===== src/rtl/logger_pkg.sv =====
// Definitions shared by the event logger stages: ASCII framing characters,
// the UART transmitter state encoding and a baud divisor helper.
package logger_pkg;

    localparam logic [7:0] ASCII_COMMA   = 8'h2C;
    localparam logic [7:0] ASCII_NEWLINE = 8'h0A;

    typedef enum logic [2:0] {
        IDLE,
        FETCH,
        START,
        DATA,
        STOP
    } uart_state_t;

    // Rounds to the nearest whole number of clocks per bit.
    function automatic int clks_per_bit(input int clk_hz, input int baud);
        return (clk_hz + baud / 2) / baud;
    endfunction

endpackage


===== src/rtl/logger_baud_gen.sv =====
// Bit-period timer for the logger UART: counts clocks within one bit and
// flags the last clock of the bit so the FSM can advance.
module logger_baud_gen #(
    parameter int CLKS_PER_BIT = 868
) (
    input  logic clk,
    input  logic rst_n,
    input  logic clear,
    input  logic enable,
    output logic bit_done
);

    localparam int            CW   = (CLKS_PER_BIT > 1) ? $clog2(CLKS_PER_BIT) : 1;
    localparam logic [CW-1:0] LAST = CW'(CLKS_PER_BIT - 1);

    logic [CW-1:0] baud_cnt;

    always_ff @(posedge clk) begin
        if (!rst_n) begin
            baud_cnt <= '0;
        end else if (clear) begin
            baud_cnt <= '0;
        end else if (enable) begin
            if (baud_cnt == LAST) begin
                baud_cnt <= '0;
            end else begin
                baud_cnt <= baud_cnt + CW'(1);
            end
        end
    end

    assign bit_done = enable && (baud_cnt == LAST);

endmodule


===== src/rtl/logger_uart_tx.sv =====
// Drains ASCII bytes from the logger FIFO and sends each as an 8N1/8N2 UART
// frame, counting completed bytes and completed lines (newline bytes).
//
// state | meaning
// IDLE  | line high; pop the FIFO when it has data
// FETCH | capture the popped byte (read latency 1)
// START | start bit, line low for one bit period
// DATA  | eight data bits, LSB first
// STOP  | STOP_BITS bit periods high, then update counters
module logger_uart_tx
    import logger_pkg::*;
#(
    parameter int CLK_FREQ_HZ = 100_000_000,
    parameter int BAUD        = 115200,
    parameter int STOP_BITS   = 1,
    parameter int CNT_W       = 32
) (
    input  logic             clk,
    input  logic             rst_n,
    input  logic             fifo_empty,
    output logic             fifo_rd_en,
    input  logic [7:0]       fifo_dout,
    output logic             uart_txd,
    output logic             tx_busy,
    output logic [CNT_W-1:0] bytes_sent,
    output logic [CNT_W-1:0] lines_sent
);

    localparam int         CLKS_PER_BIT = clks_per_bit(CLK_FREQ_HZ, BAUD);
    localparam logic [2:0] LAST_DATA    = 3'd7;
    localparam logic [2:0] LAST_STOP    = 3'(STOP_BITS - 1);

    generate
        if (CLKS_PER_BIT < 2) begin : g_bad_baud
            $error("logger_uart_tx: CLKS_PER_BIT must be at least 2");
        end
        if ((STOP_BITS != 1) && (STOP_BITS != 2)) begin : g_bad_stop
            $error("logger_uart_tx: STOP_BITS must be 1 or 2");
        end
    endgenerate

    uart_state_t state;
    logic [7:0]  shreg;
    logic [7:0]  byte_q;
    logic [2:0]  bit_idx;
    logic        bit_done;
    logic        baud_clear;
    logic        baud_en;

    assign baud_clear = (state == IDLE) || (state == FETCH);
    assign baud_en    = (state == START) || (state == DATA) || (state == STOP);

    logger_baud_gen #(
        .CLKS_PER_BIT(CLKS_PER_BIT)
    ) u_baud_gen (
        .clk     (clk),
        .rst_n   (rst_n),
        .clear   (baud_clear),
        .enable  (baud_en),
        .bit_done(bit_done)
    );

    // Gated by rst_n so nothing is popped while reset is held.
    assign fifo_rd_en = rst_n && (state == IDLE) && !fifo_empty;
    assign tx_busy    = (state != IDLE);

    // uart_txd is loaded with the level of the state being entered, so the
    // pin is a pure flop output aligned to the state register.
    always_ff @(posedge clk) begin
        if (!rst_n) begin
            state      <= IDLE;
            uart_txd   <= 1'b1;
            shreg      <= '0;
            byte_q     <= '0;
            bit_idx    <= '0;
            bytes_sent <= '0;
            lines_sent <= '0;
        end else begin
            case (state)
                IDLE: begin
                    uart_txd <= 1'b1;
                    if (!fifo_empty) begin
                        state <= FETCH;
                    end
                end
                FETCH: begin
                    shreg    <= fifo_dout;
                    byte_q   <= fifo_dout;
                    uart_txd <= 1'b0;
                    state    <= START;
                end
                START: begin
                    if (bit_done) begin
                        bit_idx  <= '0;
                        uart_txd <= shreg[0];
                        state    <= DATA;
                    end
                end
                DATA: begin
                    if (bit_done) begin
                        shreg <= {1'b0, shreg[7:1]};
                        if (bit_idx == LAST_DATA) begin
                            bit_idx  <= '0;
                            uart_txd <= 1'b1;
                            state    <= STOP;
                        end else begin
                            bit_idx  <= bit_idx + 3'd1;
                            uart_txd <= shreg[1];
                        end
                    end
                end
                STOP: begin
                    uart_txd <= 1'b1;
                    if (bit_done) begin
                        if (bit_idx == LAST_STOP) begin
                            bit_idx    <= '0;
                            bytes_sent <= bytes_sent + CNT_W'(1);
                            if (byte_q == ASCII_NEWLINE) begin
                                lines_sent <= lines_sent + CNT_W'(1);
                            end
                            state <= IDLE;
                        end else begin
                            bit_idx <= bit_idx + 3'd1;
                        end
                    end
                end
                default: begin
                    uart_txd <= 1'b1;
                    state    <= IDLE;
                end
            endcase
        end
    end

endmodule

===== config.mk =====
export PLATFORM = ihp-sg13g2
export DESIGN_NAME = logger_uart_tx
export DESIGN_NICKNAME = d
export VERILOG_FILES = /design/src/rtl/logger_pkg.sv /design/src/rtl/logger_baud_gen.sv /design/src/rtl/logger_uart_tx.sv
export SDC_FILE = /design/constraint.sdc
export NUM_CORES = 1
export LEC_CHECK = 0
export BUFFER_PORTS_ARGS = -buffer_cell sg13g2_buf_2
export CORE_UTILIZATION = 55
export CTS_CLUSTER_DIAMETER = 30
export DETAILED_ROUTE_END_ITERATION = 8
export PLACE_DENSITY_LB_ADDON = 0.2
export SLEW_MARGIN = 20
export SYNTH_ARGS = -nofsm -noshare
export SYNTH_HDL_FRONTEND = slang
export SYNTH_SLANG_ARGS = --single-unit

===== constraint.sdc =====
create_clock -name clk -period 1.7 [get_ports clk]
set_input_delay 0.085 -clock clk [delete_from_list [all_inputs] [get_ports clk]]
set_output_delay 0.085 -clock clk [all_outputs]
set_load 0.01 [all_outputs]

### Yosys cells after proc, flatten, opt, wreduce, memory -nomap -nowiden

Index checks and enable logic that the tools add are counted.

| word-level totals | value |
|---|---|
| register bits | 97 |
| word-level logic and storage cells | 65 |

| operators by class | value |
|---|---|
| $add $sub $neg | 4 |
| equal/unequal tests | 13 |
| muxes and demuxes | 20 |
| bitwise logic cells | 1 |
| reduce and logical (&&, ||, !) cells | 19 |

Operators by type and width:

| operator | number |
|---|---|
| $add 32x1->32 const B | 2 |
| $mux 3 | 11 |
| $pmux 8 s2 | 1 |
| $pmux 3 s5 | 1 |
| $add 10x1->10 const B | 1 |
| $eq 10x10->1 const B | 1 |
| $mux 10 | 1 |
| $pmux 3 s3 | 1 |
| $eq 8x4->1 const B | 1 |
| $mux 8 | 1 |
| $ne 2x2->1 const B | 4 |
| $reduce_and 4->1 | 2 |
| $eq 3x2->1 const B | 2 |
| $eq 3x3->1 const B | 2 |
| $logic_not 3->1 | 2 |
| $reduce_and 6->1 | 1 |
| $reduce_bool 3->1 | 2 |
| $ne 2x1->1 const B | 2 |
| $reduce_and 2->1 | 2 |
| $add 3x1->3 const B | 1 |
| $eq 3x1->1 const B | 1 |
| $logic_and 1x1->1 | 3 |
| $logic_or 1x1->1 | 3 |
| $mux 1 | 3 |
| 6 further kinds | 6 |

### Depth between registers and ports, before layout

Gate-level depths: netlist (run 1).

| depth | value |
|---|---|
| word-level depth | 6 |
| depth in mapped cells | 9 |

### Cells and area by module

Synthesis (run 1) repeated with hierarchy kept, for this count alone.

| unflattened totals | value |
|---|---|
| cells, all modules | 606 |
| area total of the unflattened synthesis | 9768.6 um^2 |

Modules (own cells, without submodules):

| module | instances | cells each | area each (um^2) |
|---|---|---|---|
| logger_uart_tx | 1 | 548 | 8770.7 |
| logger_baud_gen | 1 | 58 | 997.9 |

### Worst setup path before layout (run 1)

OpenSTA, ideal clock, no wires.

| timing path | value |
|---|---|
| path type | flip-flop to flip-flop |
| start | register bit_idx[0] |
| end | register lines_sent[31] |
| setup time | 0.122 ns |
| arrival time | 1.200 ns |
| path slack | 0.379 ns |
| cell stages (with the launch flop) | 9 |
| path buffers | 3 |
| period minus slack after synthesis | 1.321 ns |
| path through | dfrbpq_1 -> nor3_1 -> and3_1 -> buf_2 -> nand4_1 -> buf_2 -> buf_4 -> nor3_1 -> mux2_1 |

| between the ends | value |
|---|---|
| longest elaborated chain between the ends | 2 |

Ends and longest elaborated chain:

| what | line | RTL |
|---|---|---|
| from (decl) | logger_uart_tx.sv:45 | `logic [2:0] bit_idx;` |
| from (signal assigned) | logger_uart_tx.sv:107 | `bit_idx <= bit_idx + 3'd1;` |
| from (signal assigned) | logger_uart_tx.sv:123 | `bit_idx <= bit_idx + 3'd1;` |
| $logic_not 3->1 | logger_uart_tx.sv:115 | `if (bit_idx == LAST_STOP) begin` |
| $reduce_and 4->1 (no line) | n/a |  |
| to (signal assigned) | logger_uart_tx.sv:119 | `lines_sent <= lines_sent + CNT_W'(1);` |
| to (decl) | logger_uart_tx.sv:26 | `output logic [CNT_W-1:0] lines_sent` |

Every way passes these cells.
A chain may end at the register's enable or synchronous reset.

### Final worst setup path (run 1)

| timing path | value |
|---|---|
| start | register u_baud_gen.baud_cnt[0] |
| end | register lines_sent[18] |

| between the ends | value |
|---|---|
| longest elaborated chain between the ends | 3 |

Ends and longest elaborated chain:

| what | line | RTL |
|---|---|---|
| from (decl) | logger_baud_gen.sv:16 | `logic [CW-1:0] baud_cnt;` |
| from (signal assigned) | logger_baud_gen.sv:27 | `baud_cnt <= baud_cnt + CW'(1);` |
| $eq 10x10->1 | logger_baud_gen.sv:32 | `assign bit_done = enable && (baud_cnt == LAST);` |
| $logic_and 1x1->1 | logger_baud_gen.sv:32 |  |
| $reduce_and 4->1 (no line) | n/a |  |

Every way passes these cells.

==> results of run 1 <==
[worst min-delay path, cell delays in order]
cell	delay, ps
buf_2	60
o21ai_1	60
inv_1	40
a22oi_1	110
mux2_1	150
[through the flow]
step / hold slack (ps) / area (sq um) / std cells / util [%]
after floorplan: 191 / 10600 / 709 / -
after global placement: 270 / 11300 / 796 / 64.0
after detailed placement: 271 / 11300 / 796 / 64.0
after CTS: 177 / 11900 / 837 / 67.5
after global routing: 229 / 11900 / 838 / 67.7
final: 196 / 11900 / 838 / 67.7
[final cells by class]
type / instances / area (sq um)
clock buffers: 17 / 392
inverters: 26 / 142
flip-flops and latches: 97 / 4750
clock inverters: 15 / 81.6
repair buffers: 143 / 1280
multi-input cells: 443 / 4590
fillers: 885 / 5710
tie cells: 97 / 704
[worst min path at each step]
stage                      start                     end  slack, ps  depth (start not counted)
floorplan           fifo_dout[0]  byte_q[0]$_SDFFE_PN0P_        190                          2
global placement    fifo_dout[5]  byte_q[5]$_SDFFE_PN0P_        270                          3
detailed placement  fifo_dout[5]  byte_q[5]$_SDFFE_PN0P_        270                          3
CTS                   fifo_empty   state[2]$_SDFFE_PN0P_        180                          5
global route          fifo_empty   state[2]$_SDFFE_PN0P_        230                          5
finish                fifo_empty   state[2]$_SDFFE_PN0P_        200                          5
[power by group]
group	switching (mW)	internal, mW
clock	0.596	0.737
sequential	0.0435	3.24
combinational	0.317	0.199
[kinds of logic after synthesis]
family                 after synthesis  synth area share, %
AO/OA/AOI/OAI                       96                 8.98
XOR/XNOR                            14                 2.06
buffers and inverters               72                 5.25
flip-flops                          97                 48.2
multiplexers                        46                 8.47
other                                1               0.0736
AND/OR/NAND/NOR                    287                 27.0
[per-layer routing]
metal / vias up / track usage (%) / part of all wire, %
Metal1: 2552 / - / -
Metal2: 2115 / 23.6 / 55
Metal3: 132 / 12.2 / 41
Metal4: 2 / 0.0641 / 3.5
Metal5: - / 0 / 0.023
[state kept, by name, summed over array words and instances, names as in the netlist]
register             cells
byte_q                   8
state                    3
lines_sent              32
u_baud_gen.baud_cnt     10
bit_idx                  3
bytes_sent              32
uart_txd                 1
shreg                    8
[placed cells by master, fill, tap and decap left out, types with 43 or more instances in the layout]
cell and count:
nor2_1 59, a21oi_1 50, buf_2 81, nand2_1 43, mux2_1 46, nor3_1 45, dfrbpq_1 97, tiehi 97
buf_1 51
[timing repair]
item	4_1_cts	5_1_grt
setup buffers	0	1
resized for setup	0	2
endpoints found under the setup margin	0	29
endpoints found under the hold margin	10	0
hold buffers	9	0
==> flow_summary.yaml, run 1 <==
synthesis:
  ys_top_cells_by_count: "97 x dfrbpq_1, 59 x nor2_1, 50 x a21oi_1"
  ys_warn_count: 1
  synth-seq-area-share_pct: 48.2
  synthCells: 613
  syn-cell-area_sq_um: 9860
  yosys.area.top_type: "dfrbpq_1"
  yosysMostFrequentCell: "dfrbpq_1"
  yosys-top-cells-area: "dfrbpq_1 48%, mux2_1 8.5%, a21oi_1 4.6%"
  synth_cell_types: 34
  yosysTopAreaCellShare_pct: 48.2
  ys_seq_elements: 97
  avgSynthCellArea_sq_um: 16.1
  ys.flop_type: "dfrbpq_1"
detailed_routing:
  route.metal4.wl_microns: 617
  routedWlPerCell_microns: 21.2
  wl_metal3_mm: 7.34
  drt_wl_total_mm: 17.8
  drt_iter0_markers: 319
  drc: 0
  wl_metal2_mm: 9.79
  vias: 4801
  ant_nets: 0
  dr.pass1.iters: 5
  viasPerCell: 5.73
layout:
  drive_gt1_share_pct: 12.9
  synthToLayoutAreaGrowth_pct: 21.2
  antenna_cells: 0
  nNetsFinal: 836
clock_network:
  cts.sinks: 97
  clk_pin_slew_ps: 40
  cts_tree: "done"
  cts_htree_levels: 4
  cts_buffers: 17
  clock_path_buffers: 2
  root_buffer: "buf_4"
  insertion_delay_ps: 340
floorplan:
  initial_core_util_pct: 55.8
  dieArea_sq_um: 28500
  boundaryPins: 78
  nWellTaps: 0
  fp.dieH_microns: 169
  rows: 35
  core_area_sq_um: 17700
  die_x_microns: 169
timing:
  setup_viol: 0
  period_share_pct: 90.1
  hold_violations: 0
  setup_slack_ps: 168
  tightest_slew_ps: 325
  clock_skew_ps: 7.51
  period_needed_ps: 1530
  slew_violations: 0
  rsz0062_at_grt: "false"
  slew_headroom_pct: 87.0
  fin_tns_setup_ps: 0
  max_freq_mhz: 653
  drv_fanout: 1
worst_setup_path:
  crit_buf_inv: 3
  cp-end-kind: "flop"
  cp_max_fo: 8
  path_cells: "nand2_2 > nor4_2 > buf_2 > nand4_1 > buf_2 > buf_1 > nor3_1 > mux2_1"
  worst-path-stages: 8
  cp-endpoint: "lines_sent[18]$_SDFFE_PN0P_"
  worstPathArrival_ps: 1750
  crit_family: "simple AND/OR/NAND/NOR gates"
  startpoint: "u_baud_gen.baud_cnt[0]$_SDFFE_PP0P_"
  critical_path.max_stage_delay_ps: 230
  crit_required_ps: 1920
  start_kind: "flop"
  crit_path_top_delay_cell: "dfrbpq_1"
  reg2reg_depth: 8
  worstSetupPathType: "flop to flop"
  reg2reg_to: "lines_sent[18]$_SDFFE_PN0P_"
  cp_common_cell: "buf_2"
  rrSetupSlack_ps: 170
  r2r-start: "u_baud_gen.baud_cnt[0]$_SDFFE_PP0P_"
grt:
  overflow: 0
  grt_pass1_vias: 4673
  grt_max_degree: 17
  grt.total_usage_pct: 8.63
  grt_pass1_wl_mm: 29.0
  grt_antenna_before_repair: 0
hold_path:
  hp-class: "input pin to flop"
placement:
  hpwlAfterDp_mm: 13.7
  place_ws_ps: 46.1
  gp_congestion: 0.493
  io_buffers: 77
power:
  power.density_nw_per_um2: 429
  power_mw: 5.13
  leakage_nw: 411
  ir_drop_v: 0.00556
run_status:
  status: "finished with violations"
  violations: "max-fanout violations"
run:
  max_cap_violations: 0
No activity file was read; power rests on OpenSTA's default activity.
==> inputs of run 2 (changes only) <==
clock period = 1.8 ns   (was 1.7 ns; I/O delays follow)
==> flow_summary.yaml, run 2 (synthesized netlist as in run 1, its figures left out) <==
grt:
  grt_max_degree: 17
  grt_antenna_before_repair: 0
  grt_pass1_vias: 4662
  metal4_usage_pct: 0.0961
  overflow: 0
  metal2_usage_pct: 22.9
  grt_pass1_wl_mm: 29.1
  grt.total_usage_pct: 8.61
  metal3_usage_pct: 12.6
  grt_busiest_layer: "Metal2"
layout:
  antenna_cells: 0
  finalNonFillerCells: 831
  top_regs: "bytes_sent x32, lines_sent x32, u_baud_gen.baud_cnt x10"
  utilization_pct: 67.2
  synthToLayoutAreaGrowth_pct: 20.3
  mostFrequentLayoutCells: "97 x dfrbpq_1, 97 x tiehi, 78 x buf_2"
  drive_gt1_share_pct: 12.3
  nNetsFinal: 829
detailed_routing:
  drt_wl_total_mm: 17.7
  dr.pass1.iters: 4
  viasPerCell: 5.63
  ant_nets: 0
  routedWlPerCell_microns: 21.3
  vias: 4676
  drt_iter0_markers: 239
  drc: 0
worst_setup_path:
  start_kind: "flop"
  cp_max_fo: 7
  worstSetupPathType: "flop to flop"
  crit_required_ps: 2000
  cp-end-kind: "flop"
  r2r-start: "bit_idx[0]$_SDFFE_PN0P_"
  startpoint: "bit_idx[0]$_SDFFE_PN0P_"
  worstPathArrival_ps: 1860
run_status:
  violations: "max-fanout violations"
  status: "finished with violations"
floorplan:
  fp.dieH_microns: 169
  nWellTaps: 0
  core_area_sq_um: 17700
  initial_core_util_pct: 55.8
  die_x_microns: 169
  rows: 35
  dieArea_sq_um: 28500
  boundaryPins: 78
timing:
  rsz0062_at_grt: "false"
  setup_viol: 0
  tightest_slew_ps: 348
  slew_headroom_pct: 86.1
  hold_violations: 0
  max_freq_mhz: 605
  period_needed_ps: 1650
  whs_ps: 187
  slew_violations: 0
  clock_skew_ps: 5.07
  drv_fanout: 1
  period_share_pct: 91.9
  fin_tns_setup_ps: 0
placement:
  hpwlAfterDp_mm: 13.5
  gp_congestion: 0.490
  io_buffers: 77
  placed_cells: 790
hold_path:
  hp-class: "input pin to flop"
  worst_hold_startpoint: "fifo_empty"
clock_network:
  clock_path_buffers: 2
  cts_tree: "done"
  insertion_delay_ps: 330
  cts.sinks: 97
  cts_htree_levels: 4
  cts_buffers: 17
  root_buffer: "buf_4"
  cts_setup_buffers: 0
  clk_pin_slew_ps: 40
power:
  ir_drop_v: 0.00644
  power_mw: 4.83
  leakage_nw: 415
  power.density_nw_per_um2: 408
run:
  max_cap_violations: 0
[run 2: final cells by class]
type / instances / area (sq um)
fillers: 901 / 5790
clock buffers: 17 / 392
inverters: 26 / 142
multi-input cells: 443 / 4580
repair buffers: 136 / 1210
tie cells: 97 / 704
clock inverters: 15 / 81.6
flip-flops and latches: 97 / 4750
[run 2: metal layers]
| metal | up-vias | wire (microns) |
|---|---|---|
| Metal5 | - | 24 |
| Metal1 | 2537 | - |
| Metal4 | 3 | 328 |
| Metal3 | 74 | 7250 |
| Metal2 | 2062 | 10100 |
[run 2: worst max-delay path, cell delays in order (launching register included)]
cell and delay [ps]:
dfrbpq_1 220, nor3_1 190, and3_1 280, nand4_1 160, buf_1 160, buf_1 110, buf_1 130, or3_2 180
a21oi_1 80
[run 2: worst paths after layout]
kind	to	slack (ps)	cells past startpoint
min reg2reg	shreg[3]$_SDFFE_PN0P_	290	2
max	bytes_sent[14]$_SDFFE_PN0P_	150	8
max reg2reg	bytes_sent[14]$_SDFFE_PN0P_	150	8
min	state[2]$_SDFFE_PN0P_	190	5
[run 2: through the flow]
stage / instance area [sq um] / setup WS, ps
final: 11900 / 146
after global routing: 11900 / 29.4
after CTS: 11900 / 151
after detailed placement: 11200 / 164
after global placement: 11200 / 248
after floorplan: 10600 / 479
[run 2: power by group]
group | total (mW) | switching [mW] | internal (mW)
Combinational | 0.474 | 0.292 | 0.182
Sequential | 3.10 | 0.0409 | 3.06
Clock | 1.26 | 0.567 | 0.696
Total | 4.83 | 0.900 | 3.93
[run 2: what timing repair did]
item | CTS | global route
hold buffers | 9 | 0
setup endpoints to repair | 0 | 1
gates resized for setup | 0 | 1
hold endpoints to repair | 10 | 0
==> inputs of run 3 (changes only) <==
GPL_TIMING_DRIVEN = 0   (was unset)
==> flow_summary.yaml, run 3 (synthesized netlist as in run 1, its figures left out) <==
run_status:
  status: "finished with violations"
  violations: "max-fanout violations"
timing:
  period_needed_ps: 1670
  tightest_slew_ps: 322
  setup_slack_ps: 126
  slew_violations: 0
  slew_headroom_pct: 87.2
  rsz0062_at_grt: "false"
  drv_fanout: 1
  max_freq_mhz: 597
  whs_ps: 83.7
  setup_viol: 0
  clock_skew_ps: 8.78
  fin_tns_setup_ps: 0
  hold_violations: 0
  period_share_pct: 93.0
power:
  intPower_mw: 3.97
  clkPwrFrac_pct: 25.6
  power_mw: 4.89
  combPwrFrac_pct: 11.1
  ir_drop_v: 0.00857
  switchingPower_mw: 0.920
  leakage_nw: 409
  seqPwrFrac_pct: 63.2
  switching_share_pct: 18.8
  power.density_nw_per_um2: 404
clock_network:
  insertion_delay_ps: 340
  clock_path_buffers: 2
  root_buffer: "buf_4"
  cts_tree: "done"
  clk_pin_slew_ps: 40
  cts_buffers: 17
  cts.sinks: 97
  cts_htree_levels: 4
floorplan:
  die_x_microns: 169
  boundaryPins: 78
  nWellTaps: 0
  fp.dieH_microns: 169
  core_area_sq_um: 17700
  dieArea_sq_um: 28500
  rows: 35
  initial_core_util_pct: 55.8
worst_setup_path:
  crit_required_ps: 2020
  cp_max_fo: 8
  r2r-start: "bit_idx[0]$_SDFFE_PN0P_"
  cp-end-kind: "flop"
  reg2reg_depth: 9
  worstPathArrival_ps: 1900
  reg2reg_to: "lines_sent[27]$_SDFFE_PN0P_"
  worstSetupPathType: "flop to flop"
  start_kind: "flop"
  rrSetupSlack_ps: 130
placement:
  gp_congestion: 0.492
  hpwlAfterDp_mm: 15.3
  place_ws_ps: -79.7
  io_buffers: 76
layout:
  antenna_cells: 0
  mostFrequentLayoutCells: "97 x tiehi, 96 x dfrbpq_1, 92 x buf_2"
  regArea_sq_um: 4750
  multi_input_area_sq_um: 4590
  drive_gt1_share_pct: 14.1
  layout_commonest_cell: "tiehi"
  top_regs: "bytes_sent x32, lines_sent x32, u_baud_gen.baud_cnt x10"
  synthToLayoutAreaGrowth_pct: 22.9
  nNetsFinal: 857
  fillers: 853
hold_path:
  hp-class: "input pin to flop"
  min_to: "bytes_sent[17]$_SDFFE_PN0P_"
  worst_hold_startpoint: "rst_n"
  hold_depth: 3
detailed_routing:
  drt_iter0_markers: 232
  viasPerCell: 5.68
  dr.pass1.iters: 4
  drt_wl_total_mm: 19.5
  routedWlPerCell_microns: 22.7
  ant_nets: 0
  vias: 4881
  drc: 0
run:
  max_cap_violations: 0
grt:
  grt_pass1_wl_mm: 31.5
  grt_max_degree: 17
  overflow: 0
  grt_pass1_vias: 4878
  grt.total_usage_pct: 9.46
  grt_antenna_before_repair: 0
==> run 3: changes by cell type in the layout (fill, tap and decap cells not counted), sizes merged <==
cell	delta
buf	+29
dlygate4sd3	-1
==> run 3: worst max path at each step <==
| stage | startpoint | to | depth (start not counted) |
|---|---|---|---|
| floorplan | bit_idx[0]$_SDFFE_PN0P_ | lines_sent[31]$_SDFFE_PN0P_ | 8 |
| global placement | u_baud_gen.baud_cnt[0]$_SDFFE_PP0P_ | bytes_sent[17]$_SDFFE_PN0P_ | 8 |
| detailed placement | u_baud_gen.baud_cnt[0]$_SDFFE_PP0P_ | bytes_sent[25]$_SDFFE_PN0P_ | 10 |
| CTS | u_baud_gen.baud_cnt[0]$_SDFFE_PP0P_ | bytes_sent[26]$_SDFFE_PN0P_ | 10 |
| global route | u_baud_gen.baud_cnt[1]$_SDFFE_PP0P_ | bytes_sent[26]$_SDFFE_PN0P_ | 10 |
| finish | bit_idx[0]$_SDFFE_PN0P_ | lines_sent[27]$_SDFFE_PN0P_ | 9 |
==> run 3: routing by layer <==
layer	routed length, microns	GRT usage [%]	vias up
Metal5	0	0	-
Metal1	-	-	2594
Metal4	616	0	0
Metal2	10900	25.6	2162
Metal3	8020	13.6	125
==> run 3: power by group through the flow <==
stage          Sequential [mW]  Clock (mW)  Combinational, mW
2_1_floorplan             3.11           0              0.360
3_3_place_gp              3.12           0              0.465
3_5_place_dp              3.12           0              0.515
4_1_cts                   3.09        1.28              0.532
5_1_grt                   3.09        1.37              0.612
6_report                  3.09        1.25              0.545
==> run 3: what timing repair did <==
| item | 4_1_cts | 5_1_grt |
|---|---|---|
| pin swaps | 1 | 1 |
| gates cloned | 0 | 0 |
| hold buffers | 8 | 0 |
| endpoints found under the hold margin | 9 | 0 |
| setup buffers | 1 | 1 |
| resized for setup | 1 | 6 |
| endpoints found under the setup margin | 15 | 36 |
==> run 3: through the flow <==
step                util (%)  std cells  cell area [sq um]
floorplan                  -        709              10600
global placement        63.7        785              11200
global route            68.6        859              12100
detailed placement      65.0        817              11500
CTS                     68.5        858              12100
finish                  68.6        859              12100
==> run 3: area by class of cell <==
| cell class | instances | area share [%] |
|---|---|---|
| flip-flops and latches | 97 | 39.2 |
| multi-input cells | 443 | 37.9 |
| repair buffers | 118 | 8.88 |
| tie cells | 97 | 5.81 |
| clock buffers | 17 | 3.23 |
| plain buffers | 46 | 3.10 |
| inverters | 26 | 1.17 |
| clock inverters | 15 | 0.674 |
==> run 3: worst max-delay path, cell delays in order (launching register included) <==
cell and delay [ps]:
dfrbpq_1 220, nor3_1 200, and3_1 170, buf_2 120
nand4_1 120, buf_2 160, buf_4 100, buf_1 140
nor3_1 160, mux2_1 180
